### config.mk
export PLATFORM = ihp-sg13g2
export DESIGN_NAME = packet_rr_arbiter
export DESIGN_NICKNAME = d
export VERILOG_FILES = /design/src/rtl/packet_rr_arbiter.sv
export SDC_FILE = /design/constraint.sdc
export NUM_CORES = 1
export LEC_CHECK = 0
export BUFFER_PORTS_ARGS = -buffer_cell sg13g2_buf_2
export CORE_MARGIN = 20
export CORE_UTILIZATION = 46
export CTS_BUF_LIST = sg13g2_buf_8
export CTS_CLUSTER_DIAMETER = 80
export CTS_CLUSTER_SIZE = 5
export DETAILED_ROUTE_END_ITERATION = 8
export GPL_TIMING_DRIVEN = 1
export PLACE_DENSITY = 0.81
export SLEW_MARGIN = 5
export SYNTH_ARGS = -nofsm -noshare
export SYNTH_HDL_FRONTEND = slang
export SYNTH_SLANG_ARGS = --single-unit
### constraint.sdc
create_clock -name clk -period 1.21 [get_ports clk]
set_input_delay 0.242 -clock clk [delete_from_list [all_inputs] [get_ports clk]]
set_output_delay 0.242 -clock clk [all_outputs]
set_load 0.05 [all_outputs]
### src/rtl/packet_rr_arbiter.sv
// packet_rr_arbiter: round-robin arbiter that moves whole packets from NUM_PORTS
// upstream FIFOs (registered reads) to a single valid/ready downstream port.
//
// Ports:
//   clk, rst_n      single clock, synchronous active-low reset
//   port_empty      per-port FIFO empty flags
//   port_rd_en      per-port FIFO read strobe (one-hot, only in ISSUE)
//   port_rd_data    concatenated FIFO read data, port i at [i*PACKET_WIDTH +: PACKET_WIDTH]
//   port_mask       per-port arbitration enable
//   out_valid/out_ready/out_data/out_port_id   downstream packet interface
//   busy            high whenever the FSM is not idle
//   pkt_count       saturating count of delivered packets
module packet_rr_arbiter #(
    parameter int unsigned PACKET_WIDTH = 128,
    parameter int unsigned NUM_PORTS    = 4,
    parameter int unsigned PORT_ID_W    = 2
) (
    input  logic                              clk,
    input  logic                              rst_n,
    input  logic [NUM_PORTS-1:0]              port_empty,
    output logic [NUM_PORTS-1:0]              port_rd_en,
    input  logic [NUM_PORTS*PACKET_WIDTH-1:0] port_rd_data,
    input  logic [NUM_PORTS-1:0]              port_mask,
    output logic                              out_valid,
    input  logic                              out_ready,
    output logic [PACKET_WIDTH-1:0]           out_data,
    output logic [PORT_ID_W-1:0]              out_port_id,
    output logic                              busy,
    output logic [15:0]                       pkt_count
);

    typedef enum logic [1:0] {StIdle, StIssue, StWait, StSend} state_e;

    state_e                  state_q, state_d;
    logic [PORT_ID_W-1:0]    grant_q, grant_d;
    logic [PORT_ID_W-1:0]    last_grant_q, last_grant_d;
    logic [PACKET_WIDTH-1:0] out_data_q, out_data_d;
    logic [PORT_ID_W-1:0]    out_port_id_q, out_port_id_d;
    logic [15:0]             pkt_count_q, pkt_count_d;

    logic [NUM_PORTS-1:0]    req;
    logic [PORT_ID_W-1:0]    rr_grant;
    logic [PACKET_WIDTH-1:0] sel_data;

    // First requester at or above last+1, wrapping past the top port.
    function automatic logic [PORT_ID_W-1:0] rr_pick(input logic [NUM_PORTS-1:0] r,
                                                     input logic [PORT_ID_W-1:0] last);
        int   idx;
        logic found;
        rr_pick = '0;
        found   = 1'b0;
        for (int i = 0; i < int'(NUM_PORTS); i++) begin
            idx = int'(last) + 1 + i;
            if (idx >= int'(NUM_PORTS)) idx = idx - int'(NUM_PORTS);
            if (!found && r[PORT_ID_W'(idx)]) begin
                found   = 1'b1;
                rr_pick = PORT_ID_W'(idx);
            end
        end
    endfunction

    assign req      = ~port_empty & port_mask;
    assign rr_grant = rr_pick(req, last_grant_q);

    // Data mux for the granted port's slice.
    always_comb begin
        sel_data = '0;
        for (int i = 0; i < int'(NUM_PORTS); i++) begin
            if (grant_q == PORT_ID_W'(i)) sel_data = port_rd_data[i*PACKET_WIDTH +: PACKET_WIDTH];
        end
    end

    always_comb begin
        port_rd_en = '0;
        for (int i = 0; i < int'(NUM_PORTS); i++) begin
            port_rd_en[i] = (state_q == StIssue) && (grant_q == PORT_ID_W'(i));
        end
    end

    always_comb begin
        state_d       = state_q;
        grant_d       = grant_q;
        last_grant_d  = last_grant_q;
        out_data_d    = out_data_q;
        out_port_id_d = out_port_id_q;
        pkt_count_d   = pkt_count_q;
        unique case (state_q)
            StIdle: begin
                if (|req) begin
                    grant_d = rr_grant;
                    state_d = StIssue;
                end
            end
            StIssue: begin
                last_grant_d = grant_q;
                state_d      = StWait;
            end
            StWait: begin
                // FIFO data for the ISSUE-cycle read is valid now.
                out_data_d    = sel_data;
                out_port_id_d = grant_q;
                state_d       = StSend;
            end
            StSend: begin
                if (out_ready) begin
                    if (pkt_count_q != 16'hFFFF) pkt_count_d = pkt_count_q + 16'd1;
                    state_d = StIdle;
                end
            end
            default: state_d = StIdle;
        endcase
    end

    always_ff @(posedge clk) begin
        if (!rst_n) begin
            state_q       <= StIdle;
            grant_q       <= '0;
            last_grant_q  <= PORT_ID_W'(NUM_PORTS - 1);
            out_data_q    <= '0;
            out_port_id_q <= '0;
            pkt_count_q   <= '0;
        end else begin
            state_q       <= state_d;
            grant_q       <= grant_d;
            last_grant_q  <= last_grant_d;
            out_data_q    <= out_data_d;
            out_port_id_q <= out_port_id_d;
            pkt_count_q   <= pkt_count_d;
        end
    end

    assign out_valid   = (state_q == StSend);
    assign busy        = (state_q != StIdle);
    assign out_data    = out_data_q;
    assign out_port_id = out_port_id_q;
    assign pkt_count   = pkt_count_q;

endmodule
==> results.md, run 1 <==
- Critical Path Fanout Max: 6
- FMAX: ~850 MHz
- Via density: 5.75
- # clock sinks: 152
- HP Start: rst_n
- Seq cells post-synth: 152
- Startpoint Class: flip-flop
- Die ar.: around 55000 sq um
- Max IR drop VDD: approximately 20 mV
- Post-detailed-placement half-perimeter wirelength: between 50000 and 60000 um
- TAP cells: 0
- 1st-pass router iterations: 7
- Largest net degree at the start of global routing: 17
- Die H: 235 um
- NumNets Final: 2372
- Worst R2R Setup Slack: 0.06 ns
- CTS buffer count: 49
- Fraction of layout cells with a size suffix above 1: 0.434
- Grt ovf: 0
- R2r startpoint: grant_q[1]$_SDFFE_PN0P_
- Worst Path Arrival: 0.93 ns
- Area growth from synthesis to layout: 55.5%
- Post-synthesis sequential area ratio: 0.426
- Yosys top cell area share: 0.426
- Unrepaired setup endpoints after global routing: true
- Mapped Area: 17500 sq um
- Initial core utilization: 0.476
- Max-fanout violation count: 1
- Run status: complete, but fails checks
- Yosys top cell by area: dfrbpq_1
- Crit Path Category: reg2out
- Syn. warnings: 1
- Hold Path Class: in2reg
- Violated checks: fanout limit
- Max-Cap Viols: 0
- Initial antenna violation count: 0
- Via count: 10668
- Worst-margin pin slew: ~0.26 ns
- Pwr Density: 605 nW/um^2
- Avg Synthesized Cell Area: 19.9 sq um
- Die width: between 200 and 250 um
- I/O Pins: about 680
- Mapped Cells: 881
- Hold Violations, Final: 0
- Period minus WS final: 1.17 ns
- Leakage: 822 nW
- Utilization after layout: 0.740
- Row count: 50
- Number of global-route vias before repair: 11021
- Clock Path Buffers: 3
- Tcrit/Tclk final: 0.967
- Critical path origin: state_q[0]$_SDFFE_PN0P_
- Final WS setup: 0.0396 ns
- Yosys cell types: 30
- N_diodes: 0
- Core area: 36700 sq um
- CP required: 0.97 ns
- Most common cell after layout, fill and taps aside: buf_2
- Antenna viol nets, final: 0
- Root Buffer: buf_8
- Worst-skew pair later-pin latency: 0.30 ns
- Hold slack: 0.173 ns
- GRT Util Overall: 0.147
- IO Port Bufs: 674
- DRT Wirelength: 64700 um
- DRC: 0
- Most frequent cells in the layout: 696 x buf_2, 152 x tiehi, 143 x dfrbpq_1
- Max_slew headroom: 0.897
- DP Worst Slack: -0.0124 ns
- CTS tree: built
- CP Capture Type: output port
- Initial DRC count: 750
- First-pass GRT wire length: 89700 um
- Top post-synthesis cells by area: dfrbpq_1 43%, mux4_1 28%, a21oi_1 7.3%
- Worst Clk Skew: 0.00707 ns
- Max H-tree Level: 5
- # setup viols final: 0
- Gp weighted congestion: around 0.67
- Wirelength per Cell: 34.9 um
- Reg clk slew, reported paths: 0.02 ns
- Pins Over Slew Limit: 0
## timing repair
| action | 4_1_cts | 5_1_grt |
|---|---|---|
| gates resized for setup | 25 | 14 |
| pin swaps | 1 | 4 |
| setup endpoints to repair | 12 | 31 |
| hold buffers | 0 | 0 |
| setup buffers | 2 | 8 |
| hold endpoints to repair | 0 | 0 |
## per-layer routing
| metal | GRT usage | vias to the layer above | part of all wire | wire (um) |
|---|---|---|---|---|
| Metal3 | 0.227 | 373 | 0.43 | 28000 |
| Metal1 | - | 5260 | - | - |
| Metal5 | 0 | - | 0.00014 | 9 |
| Metal2 | 0.370 | 5033 | 0.52 | 34000 |
| Metal4 | 0.00938 | 2 | 0.043 | 2760 |
## per-stage QoR
| step | TNS, ns | instances | total power, mW | cell area [sq um] |
|---|---|---|---|---|
| after floorplan | -0.208 | 1032 | 10.2 | 18600 |
| after global placement | 0 | 1787 | 11.7 | 25700 |
| after detailed placement | -0.0124 | 1789 | 11.8 | 25700 |
| after CTS | -0.0158 | 1848 | 16.4 | 27100 |
| after global routing | -0.0810 | 1855 | 17.0 | 27200 |
| final | 0 | 1855 | 16.5 | 27200 |
## report_power, final
group | internal (mW) | total [mW] | switching (mW)
clock network | 2.98 | 4.56 | 1.58
logic | 2.41 | 4.49 | 2.08
registers | 7.28 | 7.42 | 0.136
total | 12.7 | 16.5 | 3.80
## cell type report
class                      count  area [sq um]
fill                        1573          9530
multi-input combinational    633          9360
timing repair buffer         851          8030
sequential                   152          7460
clock buffer                  49          1160
tie                          152          1100
inverter                      10          54.4
clock inverter                 8          43.5
## flip-flops by register name, summed over array words and instances, names as in the netlist
| register | count |
|---|---|
| out_data | 128 |
| pkt_count | 16 |
| grant_q | 2 |
| last_grant_q | 2 |
| out_port_id | 2 |
| state_q | 2 |
## worst max-delay path, cell delays in order, from the launching register on
cell      delay (ns)
dfrbpq_2        0.21
nor2b_2         0.14
nand2_2         0.09
nor2_2          0.09
buf_8           0.10
## cell families after synthesis
group / synth area share
AND/OR/NAND/NOR: 0.165
AO/OA/AOI/OAI: 0.0839
flip-flops: 0.426
multiplexers: 0.284
buffers and inverters: 0.0408
other: 0.000415
## synth_stat cells (all sizes together)
master / count
or2: 2
a21oi: 140
buf: 85
mux2: 5
and3: 2
dfrbpq: 152
o21ai: 10
or4: 1
a21o: 1
nor2: 17
a221oi: 5
tiehi: 1
a22oi: 2
and4: 5
nand2: 142
nand3: 6
or3: 1
nor4: 2
nand2b: 135
and2: 9
inv: 10
nor3: 9
nor2b: 7
mux4: 128
nand4: 4
## path summary, 6_finish.rpt
check	endpoint	depth (start not counted)
setup / recovery	port_rd_en[1]	4
setup reg to reg	out_data[24]$_SDFFE_PN0P_	7
hold / removal	pkt_count[12]$_SDFFE_PN0P_	2
hold reg to reg	out_data[96]$_SDFFE_PN0P_	2
No activity file was read; power rests on OpenSTA's default activity.
==> inputs of run 2 (changes only) <==
--- a/config.mk
+++ b/config.mk
@@ -5,6 +5,7 @@
 export SDC_FILE = /design/constraint.sdc
 export NUM_CORES = 1
 export LEC_CHECK = 0
+export ABC_AREA = 1
 export BUFFER_PORTS_ARGS = -buffer_cell sg13g2_buf_2
 export CORE_MARGIN = 20
 export CORE_UTILIZATION = 46
@@ -13,7 +14,7 @@
 export CTS_CLUSTER_SIZE = 5
 export DETAILED_ROUTE_END_ITERATION = 8
 export GPL_TIMING_DRIVEN = 1
-export PLACE_DENSITY = 0.81
+export PLACE_DENSITY = 0.82
 export SLEW_MARGIN = 5
 export SYNTH_ARGS = -nofsm -noshare
 export SYNTH_HDL_FRONTEND = slang
==> results.md, run 2 <==
- Run status: complete, but fails checks
- Violated checks: fanout limit, setup timing
- Metal3 WL post-DR: 33600 um
- Initial antenna violation count: 0
- Crit-path cells: nand3_1 > nor3_2 > nand4_1 > nor3_2 > nand4_1 > buf_1 > nand2_2 > buf_8 > nand2_2 > a21oi_2
- CP peak stage delay: roughly 0.19 ns
- Max-Cap Viols: 0
- IO Port Bufs: 674
- Critical path origin: pkt_count[1]$_SDFFE_PN0P_
- Max-fanout violation count: 1
- Largest net degree at the start of global routing: 17
- First-pass GRT wire length: 103000 um
- DRT Wirelength: ~77000 um
- CP required: 1.38 ns
- Initial core utilization: 0.474
- Worst-margin pin slew: ~0.39 ns
- TAP cells: 0
- Antenna viol nets, final: 0
- FMAX: 670 MHz
- Yosys top cell area share: 0.446
- Avg Synthesized Cell Area: 15.3 sq um
- Max H-tree Level: 5
- Hold Path Class: in2reg
- Gp weighted congestion: between 0.7 and 0.8
- CTS buffer count: 49
- # setup viols final: 126
- CP Capture Type: flip-flop
- Yosys top cell by area: dfrbpq_1
- Top post-synthesis cells by area: dfrbpq_1 45%, a21oi_1 7.9%, a221oi_1 7.7%
- R2R depth: 10
- Reg clk slew, reported paths: 0.03 ns
- Crit Path Category: reg2reg
- Metal4 Wirelength: 7120 um
- Wirelength per Cell: approximately 35 um
- Die ar.: 53100 sq um
- Metal2 Wirelength: 36300 um
- Leakage: about 690 nW
- DRC: 0
- Cell with the most instances after synthesis: dfrbpq_1
- NumNets Final: 2709
- Worst path slowest cell: dfrbpq_2
- Footprint of the multi-input gates: 8500 sq um
- Unrepaired setup endpoints after global routing: true
- Setup TNS: -11.54 ns
- DP Area: 25600 sq um
- Final WS setup: -0.284 ns
- Max FFs per register: 128
- Power Total: 19.1 mW
- Startpoint Class: flip-flop
- Hold slack: 0.175 ns
- Via count: around 14000
- Yosys cell types: 29
- Hold Crit Depth: 3
- Min-Delay Endpoint: out_data[95]$_SDFFE_PN0P_
- 1st-pass router iterations: 5
- N_diodes: 0
- Post-CTS Hold Buffers: 0
- Max IR drop VDD: 11.8 mV
- Most frequent cells in the layout: 721 x buf_2, 186 x buf_1, 152 x tiehi
- Seq cells post-synth: 152
- Worst Path Arrival: ~1.7 ns
- FILL cells: 1219
- Post-synthesis sequential area ratio: 0.446
- HP Start: port_rd_data[223]
- Critical Path Fanout Max: 8
- Ys flop type: dfrbpq_1
- Root Buffer: buf_8
- Area growth from synthesis to layout: 76.1%
- Tcrit/Tclk final: 1.23
- Worst R2R Setup Slack: -0.28 ns
- Worst R2R End: pkt_count[3]$_SDFFE_PN0P_
- CTS tree: built
- Synth top cells by count: 152 x dfrbpq_1, 145 x a21oi_1, 135 x o21ai_1
- Fraction of layout cells with a size suffix above 1: 0.451
- I/O Pins: a little under 700
- Syn. warnings: 1
- Row count: 49
- Number of global-route vias before repair: ~13000
- R2r startpoint: pkt_count[1]$_SDFFE_PN0P_
- Core area: approximately 35000 sq um
- Via density: about 6.3
- Pins Over Slew Limit: 0
- Hold Violations, Final: 0
- Clock Path Buffers: 3
- Mapped Cells: 1087
- # clock sinks: ~150
- GRT Util Overall: 0.174
- Die H: approximately 230 um
- Max_slew headroom: 0.845
- Register area: 7460 sq um
- Period minus WS final: 1.49 ns
- Worst Clk Skew: slightly below 0.01 ns
- Most common cell after layout, fill and taps aside: buf_2
- Pwr Density: 650 nW/um^2
- Post-detailed-placement half-perimeter wirelength: 60900 um
- Final Cell Area: 29400 sq um
- Die width: approximately 230 um
- Worst-skew pair later-pin latency: ~0.31 ns
- Grt ovf: 0
- Mapped Area: 16700 sq um
- Initial DRC count: 1302
run 2: final cells by class:
type	instances	share of cell area
multi-input cells	789	0.289
inverters	35	0.00803
clock inverters	8	0.00148
repair buffers	1007	0.370
tie cells	152	0.0375
clock buffers	49	0.0393
flip-flops and latches	152	0.254
run 2: logic make-up (layout without fill, tap and decap cells):
logic type             Yosys count  after routing  share of synthesized area
AO/OA/AOI/OAI                  544            544                      0.355
XOR/XNOR                         8              8                    0.00696
buffers and inverters          145           1099                     0.0624
flip-flops                     152            152                      0.446
other                            1            152                   0.000435
AND/OR/NAND/NOR                237            237                      0.129
run 2: critical path, delay by kind of cell (launching register included):
kind | cells | cell delay, ns
simple gates | 7 | 0.86
buf+inv | 2 | 0.22
flops | 1 | 0.19
compound gates | 1 | 0.09
run 2: per-layer routing:
| layer | track usage | share of wire |
|---|---|---|
| Metal2 | 0.420 | 0.47 |
| Metal3 | 0.280 | 0.43 |
| Metal4 | 0.0119 | 0.092 |
| Metal5 | 0.000901 | 0.0043 |
run 2: worst max-delay path by stage:
stage	end	slack [ns]	depth (start not counted)
floorplan	pkt_count[5]$_SDFFE_PN0P_	-0.18	10
global placement	pkt_count[9]$_SDFFE_PN0P_	-0.07	10
detailed placement	out_data[65]$_SDFFE_PN0P_	-0.20	8
CTS	pkt_count[3]$_SDFFE_PN0P_	-0.14	10
global route	pkt_count[3]$_SDFFE_PN0P_	-0.35	10
finish	pkt_count[3]$_SDFFE_PN0P_	-0.28	10
run 2: timing repair:
action,4_1_cts,5_1_grt
setup buffers,35,48
endpoints found under the setup margin,51,117
gates resized for setup,50,211
pin swaps,10,157
run 2: power by group:
part / switching [mW] / internal, mW
clock network: 1.65 / 2.98
logic: 3.54 / 3.20
registers: 0.224 / 7.51
run 2: per-stage QoR:
step / setup WS [ns] / utilization / instances
after floorplan: -0.185 / - / 1238
after global placement: -0.0729 / 0.725 / 2053
after detailed placement: -0.198 / 0.726 / 2059
after CTS: -0.142 / 0.775 / 2151
after global routing: -0.354 / 0.835 / 2192
final: -0.284 / 0.835 / 2192
==> inputs of run 3 (changes only) <==
--- a/config.mk
+++ b/config.mk
@@ -7,8 +7,10 @@
 export LEC_CHECK = 0
 export ABC_AREA = 1
 export BUFFER_PORTS_ARGS = -buffer_cell sg13g2_buf_2
+export CELL_PAD_IN_SITES_DETAIL_PLACEMENT = 1
+export CELL_PAD_IN_SITES_GLOBAL_PLACEMENT = 1
 export CORE_MARGIN = 20
-export CORE_UTILIZATION = 46
+export CORE_UTILIZATION = 33
 export CTS_BUF_LIST = sg13g2_buf_8
 export CTS_CLUSTER_DIAMETER = 80
 export CTS_CLUSTER_SIZE = 5
==> results.md, run 3 (synthesis results as in run 2) <==
- Crit Path Category: reg2reg
- GRT Util Overall: 0.139
- Worst path slowest cell: dfrbpq_2
- R2r startpoint: pkt_count[2]$_SDFFE_PN0P_
- N_diodes: 0
- Run status: complete, but fails checks
- Worst R2R End: pkt_count[4]$_SDFFE_PN0P_
- Crit-path cells: nand3_1 > nor3_2 > nand4_1 > buf_2 > nor3_2 > nand4_1 > buf_2 > nand2_2 > buf_8 > nand2_2 > a21oi_2
- CP delay by family, top: simple AND/OR/NAND/NOR gates
- Root Buffer: buf_8
- CP peak stage delay: ~0.19 ns
- Post-detailed-placement half-perimeter wirelength: 65100 um
- Worst Path Arrival: 1.65 ns
- Max-Cap Viols: 0
- Clock Path Buffers: 3
- Via density: roughly 5.8
- First-pass GRT wire length: 108000 um
- Critical Path Fanout Max: 8
- Initial DRC count: roughly 700
- Final WS setup: -0.265 ns
- Pins Over Slew Limit: 0
- Max_slew headroom: 0.890
- 1st-pass router iterations: 5
- Pwr Density: 648 nW/um^2
- Max-fanout violation count: 1
- Worst Clk Skew: 0.0104 ns
- Hold Path Class: in2reg
- CP required: 1.38 ns
- Core area: 49300 sq um
- Most frequent cells in the layout: 724 x buf_2, 169 x buf_1, 152 x tiehi
- Via count: 12522
- I/O Pins: 675
- Grt ovf: 0
- Worst R2R Setup Slack: -0.27 ns
- Area growth from synthesis to layout: 70.2%
- # setup viols final: 23
- DRC: 0
- Fraction of layout cells with a size suffix above 1: 0.436
- Min-Delay Endpoint: out_data[127]$_SDFFE_PN0P_
- IO Port Bufs: a little under 700
- Hold slack: between 0.15 and 0.2 ns
- R2R depth: 11
- Hold Violations, Final: 0
- Hold Crit Depth: 3
- Gp weighted congestion: 0.660
- Worst-margin pin slew: between 0.2 and 0.3 ns
- Wirelength per Cell: 36.0 um
- Die ar.: about 70000 sq um
- Initial antenna violation count: 0
- NumNets Final: about 2700
- FMAX: roughly 680 MHz
- Unrepaired setup endpoints after global routing: true
- DRT Wirelength: 78100 um
- Leakage: 1290 nW
- Number of global-route vias before repair: 13228
- Post-CTS Hold Buffers: 0
- # clock sinks: 152
- CP Depth: 11
- Largest net degree at the start of global routing: 17
- CTS buffer count: 49
- Reg clk slew, reported paths: 0.03 ns
- Antenna viol nets, final: 0
- Worst-skew pair later-pin latency: around 0.31 ns
- CP Capture Type: flip-flop
- Max IR drop VDD: 16.0 mV
- Row count: 58
- HP Start: port_rd_data[127]
- Initial core utilization: 0.339
- Utilization after layout: 0.576
- Max H-tree Level: 5
- Die H: 265 um
- Most common cell after layout, fill and taps aside: buf_2
- Tcrit/Tclk final: 1.22
- Period minus WS final: approximately 1.5 ns
- CTS tree: built
- Startpoint Class: flip-flop
- TAP cells: 0
- Violated checks: fanout limit, setup timing
- Die width: 265 um
- Critical path buffers and inverters: 3
- Max FFs per register: 128
[run 3: cell count changes in the layout (fill, tap and decap cells not counted), sizes merged]
cell / delta
buf: -24
[run 3: area by class of cell]
cell class	instances	area [sq um]
fill	3536	20900
timing repair buffer	983	10100
multi-input combinational	789	8330
sequential	152	7460
clock buffer	49	1160
tie	152	1100
inverter	35	227
clock inverter	8	43.5
[run 3: through the flow]
step | setup TNS (ns) | std cells | power, mW | area (sq um) | worst slack [ns]
2_1_floorplan | -2.27 | 1238 | 10.5 | 17800 | -0.185
3_3_place_gp | -1.88 | 2058 | 13.0 | 25700 | -0.0727
4_1_cts | -2.26 | 2151 | 17.9 | 27400 | -0.140
3_5_place_dp | -8.97 | 2061 | 13.1 | 25700 | -0.252
6_report | -3.83 | 2168 | 18.4 | 28400 | -0.265
5_1_grt | -9.47 | 2168 | 19.1 | 28400 | -0.345
[run 3: worst max-delay path by stage]
| stage | start | end |
|---|---|---|
| after floorplan | pkt_count[1]$_SDFFE_PN0P_ | pkt_count[5]$_SDFFE_PN0P_ |
| after global placement | grant_q[1]$_SDFFE_PN0P_ | out_data[88]$_SDFFE_PN0P_ |
| after detailed placement | grant_q[1]$_SDFFE_PN0P_ | out_data[77]$_SDFFE_PN0P_ |
| after CTS | pkt_count[0]$_SDFFE_PN0P_ | pkt_count[6]$_SDFFE_PN0P_ |
| after global routing | pkt_count[2]$_SDFFE_PN0P_ | pkt_count[4]$_SDFFE_PN0P_ |
| final | pkt_count[2]$_SDFFE_PN0P_ | pkt_count[4]$_SDFFE_PN0P_ |
[run 3: routing by layer]
layer	GRT usage	wire length (um)	vias to the layer above
Metal4	0.000805	2120	2
Metal3	0.233	36000	327
Metal5	0	20	-
Metal1	-	-	6165
Metal2	0.332	40000	6028
[run 3: what timing repair did]
| action | in CTS | in global routing |
|---|---|---|
| pin swaps | 16 | 79 |
| setup buffers | 35 | 19 |
| resized for setup | 62 | 108 |
| endpoints found under the setup margin | 128 | 132 |
[run 3: worst reg2reg max path, stage delays in order, from the launching register on]
cell      delay [ns]
dfrbpq_2        0.19
nand3_1         0.13
nor3_2          0.13
nand4_1         0.12
buf_2           0.12
nor3_2          0.09
nand4_1         0.16
buf_2           0.13
nand2_2         0.05
buf_8           0.10
nand2_2         0.05
a21oi_2         0.07
[run 3: power breakdown]
group	internal, mW	total [mW]	switching (mW)
Clock	2.98	4.64	1.66
Sequential	7.51	7.73	0.220
Combinational	2.68	6.04	3.36
